===== config.mk =====
export PLATFORM = ihp-sg13g2
export DESIGN_NAME = motoro3_step_sequencer
export DESIGN_NICKNAME = d
export VERILOG_FILES = /design/src/rtl/motoro3_step_sequencer.sv
export SDC_FILE = /design/constraint.sdc
export NUM_CORES = 1
export LEC_CHECK = 0
export ABC_AREA = 1
export ABC_CLOCK_PERIOD_IN_PS = 7700
export BUFFER_PORTS_ARGS = -buffer_cell sg13g2_buf_2
export CORE_MARGIN = 22
export CORE_UTILIZATION = 35
export DETAILED_ROUTE_END_ITERATION = 10
export GPL_ROUTABILITY_DRIVEN = 0
export PLACE_DENSITY_LB_ADDON = 0.05
export REMOVE_ABC_BUFFERS = 1
export SLEW_MARGIN = 20
export SYNTH_ARGS = -nofsm -noshare
export SYNTH_HDL_FRONTEND = slang
export SYNTH_SLANG_ARGS = --single-unit
export TNS_END_PERCENT = 50

===== constraint.sdc =====
create_clock -name clk -period 7.7 [get_ports clk]
set_clock_uncertainty 0.2 [all_clocks]
set_input_delay 0.385 -clock clk [delete_from_list [all_inputs] [get_ports clk]]
set_output_delay 0.385 -clock clk [all_outputs]
set_load 0.01 [all_outputs]

===== src/rtl/motoro3_step_sequencer.sv =====
// Commutation step sequencer feeding sgStep/m3cnt timing to the 3-phase PWM generator.
// Optional reverse stepping via `define M3_STEP_REVERSE_EN (adds dirRev input).
module motoro3_step_sequencer #(
  parameter int CNT_W     = 25,
  parameter int STEP_LAST = 11,
  parameter int MIN_LEN   = 16
) (
  input  logic             clk,
  input  logic             rst,
  input  logic             start,
  input  logic             stop,
  input  logic [CNT_W-1:0] m3r_stepLen,
  input  logic [3:0]       m3r_startStep,
`ifdef M3_STEP_REVERSE_EN
  input  logic             dirRev,
`endif
  output logic             pwmActive1,
  output logic [3:0]       sgStep,
  output logic [CNT_W-1:0] m3cnt,
  output logic             m3cntFirst1,
  output logic             m3cntFirst2,
  output logic             m3cntLast1,
  output logic             m3cntLast2,
  output logic             stepDone,
  output logic [15:0]      revCnt,
  output logic             busy
);

  typedef enum logic [1:0] {IDLE, ARM, RUN, DRAIN} state_t;

  localparam logic [CNT_W-1:0] MIN_LEN_C   = CNT_W'(MIN_LEN);
  localparam logic [3:0]       STEP_LAST_C = 4'(STEP_LAST);

  state_t           state, stateNext;
  logic             armCnt, armCntNext;
  logic             stopPend, stopPendNext;
  logic [CNT_W-1:0] lenCur, lenNext, lenClamped, lenM1, lenM2, cntNext;
  logic [3:0]       stepNext, stepAdv;
  logic [15:0]      revNext;
  logic             wrap, goRev, stepEnd, runNow;

`ifdef M3_STEP_REVERSE_EN
  assign goRev = dirRev;
`else
  assign goRev = 1'b0;
`endif

  assign lenClamped = (m3r_stepLen < MIN_LEN_C) ? MIN_LEN_C : m3r_stepLen;
  assign lenM1      = lenCur - CNT_W'(1);
  assign lenM2      = lenCur - CNT_W'(2);
  assign runNow     = (state == RUN);
  assign stepEnd    = runNow && (m3cnt == lenM1);

  assign m3cntFirst1 = runNow && (m3cnt == '0);
  assign m3cntFirst2 = runNow && (m3cnt == CNT_W'(1));
  assign m3cntLast2  = runNow && (m3cnt == lenM2);
  assign m3cntLast1  = runNow && (m3cnt == lenM1);
  assign busy        = (state != IDLE);

  always_comb begin
    stepAdv = sgStep + 4'd1;
    wrap    = 1'b0;
    if (goRev) begin
      if (sgStep == 4'd0) begin
        stepAdv = STEP_LAST_C;
        wrap    = 1'b1;
      end else begin
        stepAdv = sgStep - 4'd1;
      end
    end else if (sgStep >= STEP_LAST_C) begin
      stepAdv = 4'd0;
      wrap    = 1'b1;
    end
  end

  always_comb begin
    stateNext    = state;
    armCntNext   = armCnt;
    stopPendNext = stopPend;
    cntNext      = m3cnt;
    stepNext     = sgStep;
    lenNext      = lenCur;
    revNext      = revCnt;
    case (state)
      IDLE: begin
        cntNext      = '0;
        stopPendNext = 1'b0;
        if (start && !stop) begin
          stateNext  = ARM;
          armCntNext = 1'b0;
          lenNext    = lenClamped;
          stepNext   = (m3r_startStep > STEP_LAST_C) ? 4'd0 : m3r_startStep;
        end
      end
      ARM: begin
        cntNext = '0;
        if (stop)        stateNext = IDLE;
        else if (armCnt) stateNext = RUN;
        else             armCntNext = 1'b1;
      end
      RUN: begin
        if (stop) stopPendNext = 1'b1;
        if (stepEnd) begin
          cntNext = '0;
          // a stop arriving on the final cycle still lets this step finish, then drains
          if (stopPend || stop) begin
            stateNext    = DRAIN;
            stopPendNext = 1'b0;
          end else begin
            stepNext = stepAdv;
            lenNext  = lenClamped;
            if (wrap) revNext = revCnt + 16'd1;
          end
        end else begin
          cntNext = m3cnt + CNT_W'(1);
        end
      end
      DRAIN: begin
        cntNext      = '0;
        stopPendNext = 1'b0;
        stateNext    = IDLE;
      end
      default: stateNext = IDLE;
    endcase
  end

  // registered strobes are computed from next-state values so they align with m3cnt
  always_ff @(posedge clk) begin
    if (rst) begin
      state      <= IDLE;
      armCnt     <= 1'b0;
      stopPend   <= 1'b0;
      m3cnt      <= '0;
      sgStep     <= 4'd0;
      lenCur     <= MIN_LEN_C;
      revCnt     <= '0;
      pwmActive1 <= 1'b0;
      stepDone   <= 1'b0;
    end else begin
      state      <= stateNext;
      armCnt     <= armCntNext;
      stopPend   <= stopPendNext;
      m3cnt      <= cntNext;
      sgStep     <= stepNext;
      lenCur     <= lenNext;
      revCnt     <= revNext;
      pwmActive1 <= (stateNext == RUN);
      stepDone   <= (stateNext == RUN) && (cntNext == lenNext - CNT_W'(1));
    end
  end

endmodule


==> flow_metrics.env, run 1 <==
export IMPL_outcome="finished, violations left"
export IMPL_violations="fanout limit"
export IMPL_crit_path_max_incr_delay_ns=0.33
export IMPL_worstMarginPinSlew_ns=0.327
export IMPL_wl_metal3_um=11600
export IMPL_num_rows=46
export IMPL_final_common_cell="nand2_1"
export IMPL_core_um2=30500
export IMPL_place_inst=1064
export IMPL_power_density_nw_per_um2=88.7
export IMPL_area_growth_pct=18.4
export IMPL_wl_per_cell_um=23.4
export IMPL_synth_warnings=1
export IMPL_first_pass_iters=4
export IMPL_crit_required_ns=7.68
export IMPL_avgSynthCellArea_um2=11.9
export IMPL_place_port_buffers=84
export IMPL_relSlewSlack_pct=87.0
export IMPL_dp_hpwl_um=21300
export IMPL_maxCapViolations=0
export IMPL_ioPinCount=85
export IMPL_antenna_cells=0
export IMPL_final_core_util_pct=41.8
export IMPL_die_area_um2=48100
export IMPL_fin_tns_setup_ns=0
export IMPL_wirelength_um=25300
export IMPL_die_x_um=219
export IMPL_drv_fanout=1
export IMPL_yosys_top_cells_area="dfrbpq_1 (35%), nand2_1 (14%), nor2_1 (9.2%)"
export IMPL_gr_total_overflow=0
export IMPL_yosys_area_top_type_share_pct=34.6
export IMPL_cp_arrival_ns=5.75
export IMPL_synth_distinct_cells=30
export IMPL_leakage_nw=1140
export IMPL_drv_slew=0
export IMPL_antenna_found_initial=0
export IMPL_grtUsageTotal_pct=7.17
export IMPL_synth_seq_area_share_pct=34.6
export IMPL_instances_no_fill=1085
export IMPL_htreeDepth=4
export IMPL_initial_core_util_pct=35.3
export IMPL_hp_class="in -> reg"
export IMPL_clock_latency_ns=0.30
export IMPL_yosys_area_top_type="dfrbpq_1"
export IMPL_rsz0062_at_grt="no"
export IMPL_ys_flop_type="dfrbpq_1"
export IMPL_netlist_area_um2=10800
export IMPL_clock_sinks=76
export IMPL_postCtsHoldBufs=0
export IMPL_cts_resized_gates=0
export IMPL_fin_crit_ns=5.77
export IMPL_finalSetupViolCount=0
export IMPL_dieHeight_um=219
export IMPL_nets=1116
export IMPL_vdd_drop_max_uv=16000
export IMPL_drtIter0Drc=205
export IMPL_viasPerCell=5.32
export IMPL_start_kind="flip-flop"
export IMPL_cts_buffer_depth=2
export IMPL_cts_buffers_inserted=17
export IMPL_cts_tree="done"
export IMPL_tap_cells=0
export IMPL_clkSlewWorstSetupHoldPaths_ns=0.03
export IMPL_critPathKind="reg -> reg"
export IMPL_layout_common_cells="nand2_1 (206), nor2_1 (136), inv_1 (126)"
export IMPL_grt_max_degree=17
export IMPL_cts_root_buf="buf_8"
export IMPL_wl_metal4_um=472
export IMPL_timing_hold_ws_ns=0.0939
export IMPL_cp_max_fo=8
export IMPL_synthCells=908
export IMPL_cts_setup_buffers=0
export IMPL_slowest_stage="nand4_1"
export IMPL_drive_above_1_share_pct=12.0
export IMPL_finalHoldViolations=0
export IMPL_critPathCaptureType="flip-flop"
export IMPL_ant_nets=0
export IMPL_remaining_drc_errors=0
export IMPL_synth_seq_cells=76
export IMPL_grt_pass1_vias=5911
export IMPL_fin_crit_sh_pct=75.0
export IMPL_vias=5770
export IMPL_fmaxAchievable_mhz=173
export IMPL_grt_pass1_wl_um=38400
export IMPL_wl_metal2_um=13300
==> cells in the mapped netlist (11+ instances only) <==
cell / instances
nand2_1: 206
nor2_1: 136
inv_1: 122
dfrbpq_1: 76
nand3_1: 67
xnor2_1: 52
nor3_1: 42
a21oi_1: 30
o21ai_1: 30
buf_1: 23
nand4_1: 23
nor2b_1: 13
nor3_2: 11
==> final cells by class <==
type                       count  area, µm²
fill                        2046      17700
multi-input combinational    671       6020
sequential                    76       3720
timing repair buffer         111        958
clock buffer                  17        749
inverter                     130        722
tie                           76        552
clock inverter                 4       21.8
==> routing by layer <==
metal	GRT usage [%]	share of wire, %	vias to the layer above
Metal4	0	1.9	0
Metal5	0	0	-
Metal2	17.3	53	2479
Metal3	12.0	46	73
Metal1	-	-	3218
==> power by group <==
part           internal, mW  switching, mW
combinational        0.0445         0.0760
clock                 0.312          0.142
sequential            0.548        0.00738
==> flip-flops by register name, summed over array words and instances (netlist names) <==
name,flops
lenCur,25
m3cnt,25
revCnt,16
sgStep,4
state,2
armCnt,1
pwmActive1,1
stepDone,1
stopPend,1
==> stage by stage <==
stage | worst slack [ns] | cell area [µm²] | power, mW
floorplan | 2.68 | 11000 | 0.644
global placement | 2.05 | 12000 | 0.681
detailed placement | 1.88 | 12000 | 0.680
CTS | 1.85 | 12700 | 1.14
global route | 1.26 | 12700 | 1.18
finish | 1.93 | 12700 | 1.13
==> worst max-delay path, delay by kind of cell, from the launching register on <==
family | cells | cell delay, ns
xor+xnor | 1 | 0.14
flops | 1 | 0.23
simple gates | 31 | 4.79
buf+inv | 2 | 0.29
==> final timing paths <==
| path | from | to | slack, ns | cells after the start |
|---|---|---|---|---|
| max | lenCur[1] | stepDone | 1.93 | 34 |
| min reg2reg | stopPend | stopPend | 0.12 | 2 |
| max reg2reg | lenCur[1] | stepDone | 1.93 | 34 |
| min | rst | revCnt[15] | 0.09 | 2 |
==> cells by family after synthesis <==
group	synth area share, %
simple gates	41.5
buf+inv	9.39
flops	34.6
compound gates	6.08
xor+xnor	8.36
other cells	0.0674
(Power assumes the default switching activity.)
==> run 2: changes to the inputs <==
--- a/config.mk
+++ b/config.mk
@@ -6,7 +6,7 @@
 export NUM_CORES = 1
 export LEC_CHECK = 0
 export ABC_AREA = 1
-export ABC_CLOCK_PERIOD_IN_PS = 7700
+export ABC_CLOCK_PERIOD_IN_PS = 4780
 export BUFFER_PORTS_ARGS = -buffer_cell sg13g2_buf_2
 export CORE_MARGIN = 22
 export CORE_UTILIZATION = 35
==> constraint.sdc (replaced) <==
create_clock -name clk -period 4.78 [get_ports clk]
set_clock_uncertainty 0.2 [all_clocks]
set_input_delay 0.239 -clock clk [delete_from_list [all_inputs] [get_ports clk]]
set_output_delay 0.239 -clock clk [all_outputs]
set_load 0.01 [all_outputs]
==> flow_metrics.env, run 2 (synthesis gave the netlist of run 1 again) <==
export IMPL_outcome="finished, violations left"
export IMPL_violations="fanout limit"
export IMPL_fin_tns_setup_ns=0
export IMPL_n_fill_cell=2001
export IMPL_cts_root_buf="buf_8"
export IMPL_relSlewSlack_pct=87.2
export IMPL_fin_crit_ns=4.67
export IMPL_viasPerCell=5.23
export IMPL_clock_sinks=76
export IMPL_timing_hold_ws_ns=0.0374
export IMPL_clock_latency_ns=0.30
export IMPL_remaining_drc_errors=0
export IMPL_critPathMostFrequentCell="nor3_2"
export IMPL_clkSlewWorstSetupHoldPaths_ns=0.03
export IMPL_cts_buffers_inserted=17
export IMPL_holdPathStages=5
export IMPL_finalSetupViolCount=0
export IMPL_place_ws_ns=0.00125
export IMPL_hold_end="lenCur[2]"
export IMPL_dieHeight_um=219
export IMPL_tap_cells=0
export IMPL_antenna_found_initial=0
export IMPL_rsz0062_at_grt="yes"
export IMPL_nets=1194
export IMPL_leakage_nw=1100
export IMPL_crit_path_max_incr_delay_ns=0.19
export IMPL_finalHoldViolations=0
export IMPL_drive_above_1_share_pct=16.1
export IMPL_num_rows=46
export IMPL_core_um2=30500
export IMPL_crit_required_ns=4.75
export IMPL_grt_max_degree=17
export IMPL_worstMarginPinSlew_ns=0.322
export IMPL_grt_pass1_vias=6159
export IMPL_die_area_um2=48100
export IMPL_layout_common_cells="nand2_1 (188), nor2_1 (130), inv_1 (119)"
export IMPL_die_x_um=219
export IMPL_initial_core_util_pct=35.3
export IMPL_fmaxAchievable_mhz=214
export IMPL_cp_arrival_ns=4.64
export IMPL_final_core_util_pct=44.6
export IMPL_wl_per_cell_um=22.9
export IMPL_grtUsageTotal_pct=7.44
export IMPL_setup_slack_ns=0.109
export IMPL_gr_total_overflow=0
export IMPL_reg2regPathDepth=34
export IMPL_drv_fanout=1
export IMPL_placed_cell_area_um2=12200
export IMPL_dp_hpwl_um=22100
export IMPL_vias=6086
export IMPL_wirelength_um=26700
export IMPL_critPathCaptureType="flip-flop"
export IMPL_htreeDepth=4
export IMPL_power_density_nw_per_um2=136
export IMPL_ioPinCount=85
export IMPL_antenna_cells=0
export IMPL_reg_top3="lenCur (25), m3cnt (25), revCnt (16)"
export IMPL_cts_buffer_depth=2
export IMPL_cp_max_fo=6
export IMPL_drv_slew=0
export IMPL_stdcell_area_um2=13600
export IMPL_hp_start="m3r_stepLen[2]"
export IMPL_final_common_cell="nand2_1"
export IMPL_vdd_drop_max_uv=3330
export IMPL_r2r_end="stepDone"
export IMPL_area_growth_pct=26.3
export IMPL_start_kind="flip-flop"
export IMPL_critPathKind="reg -> reg"
export IMPL_drtIter0Drc=235
export IMPL_fin_crit_sh_pct=97.7
export IMPL_place_port_buffers=84
export IMPL_hp_class="in -> reg"
export IMPL_regToRegStartpoint="lenCur[1]"
export IMPL_r2r_slack_ns=0.11
export IMPL_grt_pass1_wl_um=40300
export IMPL_ant_nets=0
export IMPL_first_pass_iters=4
export IMPL_slowest_stage="dfrbpq_2"
export IMPL_cts_tree="done"
export IMPL_maxCapViolations=0
## run 2: cell count changes in the layout (fill, tap and decap cells not counted), sizes merged
cell	previous run	this run
dlygate4sd3	0	3
buf	128	203
## run 2: worst max-delay path by stage
stage | startpoint | endpoint | slack (ns) | cells after the start
2_1_floorplan | lenCur[2] | stepDone | -0.24 | 29
5_1_grt | lenCur[2] | stepDone | -0.34 | 35
3_3_place_gp | lenCur[5] | stepDone | 0.04 | 36
6_report | lenCur[1] | stepDone | 0.11 | 34
4_1_cts | lenCur[5] | stepDone | 0.04 | 37
3_5_place_dp | lenCur[5] | stepDone | 0.001 | 36
## run 2: per-stage QoR
step | power (mW) | std cells
3_5_place_dp | 1.10 | 1097
6_report | 1.85 | 1163
2_1_floorplan | 1.04 | 953
5_1_grt | 1.92 | 1163
4_1_cts | 1.85 | 1124
3_3_place_gp | 1.11 | 1097
## run 2: report_power, final
part / switching, mW / internal, mW
Sequential: 0.0107 / 0.883
Clock: 0.230 / 0.503
Combinational: 0.133 / 0.0863
## run 2: what timing repair did
item,in CTS,in global routing
hold buffers,3,0
endpoints found under the hold margin,5,0
pin swaps,3,21
endpoints found under the setup margin,1,7
resized for setup,0,58
setup buffers,3,40
## run 2: routing by layer
layer | part of all wire (%) | GRT usage (%) | routed length [µm]
Metal4 | 2.7 | 0.0830 | 720
Metal3 | 46 | 12.5 | 12200
Metal2 | 52 | 17.8 | 13800
Metal5 | 0.0037 | 0 | 1
## run 2: area by class of cell
class / count / area [µm²] / area share (%)
repair buffers: 189 / 1650 / 12.1
clock buffers: 17 / 749 / 5.51
flip-flops and latches: 76 / 3730 / 27.4
multi-input cells: 671 / 6150 / 45.3
tie cells: 76 / 552 / 4.06
inverters: 130 / 735 / 5.41
clock inverters: 4 / 21.8 / 0.160
## run 2: worst max-delay path: cells and delay by family, from the launching register on
family	cells	cell delay [ns]
simple gates	24	3.02
compound gates	1	0.10
buf+inv	6	0.67
xor+xnor	3	0.38
flops	1	0.19
==> run 3: changes to the inputs <==
--- a/config.mk
+++ b/config.mk
@@ -8,13 +8,14 @@
 export ABC_AREA = 1
 export ABC_CLOCK_PERIOD_IN_PS = 4780
 export BUFFER_PORTS_ARGS = -buffer_cell sg13g2_buf_2
+export CELL_PAD_IN_SITES_DETAIL_PLACEMENT = 1
+export CELL_PAD_IN_SITES_GLOBAL_PLACEMENT = 1
 export CORE_MARGIN = 22
 export CORE_UTILIZATION = 35
 export DETAILED_ROUTE_END_ITERATION = 10
 export GPL_ROUTABILITY_DRIVEN = 0
 export PLACE_DENSITY_LB_ADDON = 0.05
 export REMOVE_ABC_BUFFERS = 1
-export SLEW_MARGIN = 20
 export SYNTH_ARGS = -nofsm -noshare
 export SYNTH_HDL_FRONTEND = slang
 export SYNTH_SLANG_ARGS = --single-unit
==> flow_metrics.env, run 3 (synthesis gave the netlist of run 1 again) <==
export IMPL_antenna_found_initial=0
export IMPL_wl_per_cell_um=25.1
export IMPL_path_buf_inv=6
export IMPL_final_common_cell="nand2_1"
export IMPL_place_port_buffers=84
export IMPL_crit_family="simple AND/OR/NAND/NOR gates"
export IMPL_startpoint="lenCur[3]"
export IMPL_drv_slew=0
export IMPL_layout_common_cells="nand2_1 (204), nor2_1 (129), inv_1 (124)"
export IMPL_drtIter0Drc=180
export IMPL_grt_max_degree=17
export IMPL_critPathCaptureType="flip-flop"
export IMPL_timing_hold_ws_ns=0.0241
export IMPL_wl_metal2_um=15000
export IMPL_wl_metal3_um=13000
export IMPL_wirelength_um=28400
export IMPL_initial_core_util_pct=35.3
export IMPL_crit_end="stepDone"
export IMPL_finalSetupViolCount=0
export IMPL_drv_fanout=1
export IMPL_start_kind="flip-flop"
export IMPL_clock_latency_ns=0.30
export IMPL_place_inst=1091
export IMPL_crit_required_ns=4.75
export IMPL_gr_total_overflow=0
export IMPL_num_rows=46
export IMPL_cp_depth=36
export IMPL_worstMarginPinSlew_ns=0.324
export IMPL_dieHeight_um=219
export IMPL_instances_no_fill=1131
export IMPL_first_pass_iters=4
export IMPL_cts_buffer_depth=2
export IMPL_clkSlewWorstSetupHoldPaths_ns=0.03
export IMPL_vdd_drop_max_uv=2740
export IMPL_relSlewSlack_pct=87.1
export IMPL_hp_class="in -> reg"
export IMPL_ioPinCount=85
export IMPL_violations="fanout limit"
export IMPL_tap_cells=0
export IMPL_nets=1162
export IMPL_dp_hpwl_um=23600
export IMPL_fmaxAchievable_mhz=212
export IMPL_fin_crit_ns=4.73
export IMPL_grt_pass1_vias=6480
export IMPL_die_x_um=219
export IMPL_vias=6057
export IMPL_grtUsageTotal_pct=8.01
export IMPL_drive_above_1_share_pct=14.1
export IMPL_htreeDepth=4
export IMPL_viasPerCell=5.36
export IMPL_reg_top3="lenCur (25), m3cnt (25), revCnt (16)"
export IMPL_cts_buffers_inserted=17
export IMPL_finalHoldViolations=0
export IMPL_fin_crit_sh_pct=98.9
export IMPL_final_core_util_pct=43.4
export IMPL_r2r_end="stepDone"
export IMPL_antenna_cells=0
export IMPL_regToRegStartpoint="lenCur[3]"
export IMPL_maxCapViolations=0
export IMPL_grt_pass1_wl_um=43400
export IMPL_cp_arrival_ns=4.70
export IMPL_leakage_nw=1020
export IMPL_cts_root_buf="buf_8"
export IMPL_die_area_um2=48100
export IMPL_r2r_slack_ns=0.05
export IMPL_critPathMostFrequentCell="nor3_2"
export IMPL_ant_nets=0
export IMPL_outcome="finished, violations left"
export IMPL_clock_sinks=76
export IMPL_core_um2=30500
export IMPL_power_density_nw_per_um2=140
export IMPL_cts_tree="done"
export IMPL_critPathKind="reg -> reg"
export IMPL_rsz0062_at_grt="yes"
export IMPL_remaining_drc_errors=0
export IMPL_cp_max_fo=7
export IMPL_slowest_stage="nand4_1"
export IMPL_area_growth_pct=22.7
export IMPL_crit_path_max_incr_delay_ns=0.23
export IMPL_reg2regPathDepth=36
export IMPL_wl_metal4_um=331
[run 3: timing repair]
item,in CTS,in global routing
endpoints found under the setup margin,2,8
endpoints found under the hold margin,4,0
pin swaps,8,15
hold buffers,3,0
gates resized for setup,3,21
setup buffers,13,3
[run 3: stage by stage]
| step | setup TNS, ns | cell area [µm²] | total power, mW | setup WS [ns] |
|---|---|---|---|---|
| 2_1_floorplan | -0.235 | 11000 | 1.04 | -0.235 |
| 3_3_place_gp | -0.0896 | 12200 | 1.11 | -0.0896 |
| 3_5_place_dp | -0.179 | 12200 | 1.11 | -0.177 |
| 4_1_cts | 0 | 13100 | 1.85 | 0.00873 |
| 5_1_grt | -1.47 | 13200 | 1.92 | -0.420 |
| 6_report | 0 | 13200 | 1.84 | 0.0532 |
[run 3: power by group]
group | switching, mW | total [mW] | internal [mW]
logic | 0.135 | 0.216 | 0.0806
clock network | 0.231 | 0.735 | 0.503
registers | 0.0110 | 0.893 | 0.882
[run 3: per-layer routing]
layer | GRT usage, % | up-vias | part of all wire [%]
Metal5 | 0 | - | 0.053
Metal4 | 0 | 2 | 1.2
Metal3 | 13.5 | 70 | 46
Metal2 | 19.1 | 2680 | 53
Metal1 | - | 3305 | -
[run 3: layout make-up]
cell class                      instances  area, µm²
Clock buffer                           17        749
Clock inverter                          4       21.8
Fill cell                            2384      17300
Inverter                              130        726
Multi-Input combinational cell        671       6080
Sequential cell                        76       3720
Tie cell                               76        552
Timing Repair Buffer                  157       1350
[run 3: worst min path at each step]
stage | from | endpoint | slack (ns) | depth (start not counted)
floorplan | stopPend | stopPend | 0.08 | 2
global placement | stopPend | stopPend | 0.11 | 2
detailed placement | stopPend | stopPend | 0.11 | 2
CTS | m3r_startStep[2] | sgStep[3] | 0.001 | 4
global route | m3r_startStep[2] | sgStep[3] | 0.01 | 4
finish | m3r_startStep[2] | sgStep[3] | 0.02 | 4
[run 3: tightest hold or removal path, stage by stage]
cell and delay, ns:
buf_2 0.06, nor2b_1 0.04, a22oi_1 0.08, a21oi_1 0.07
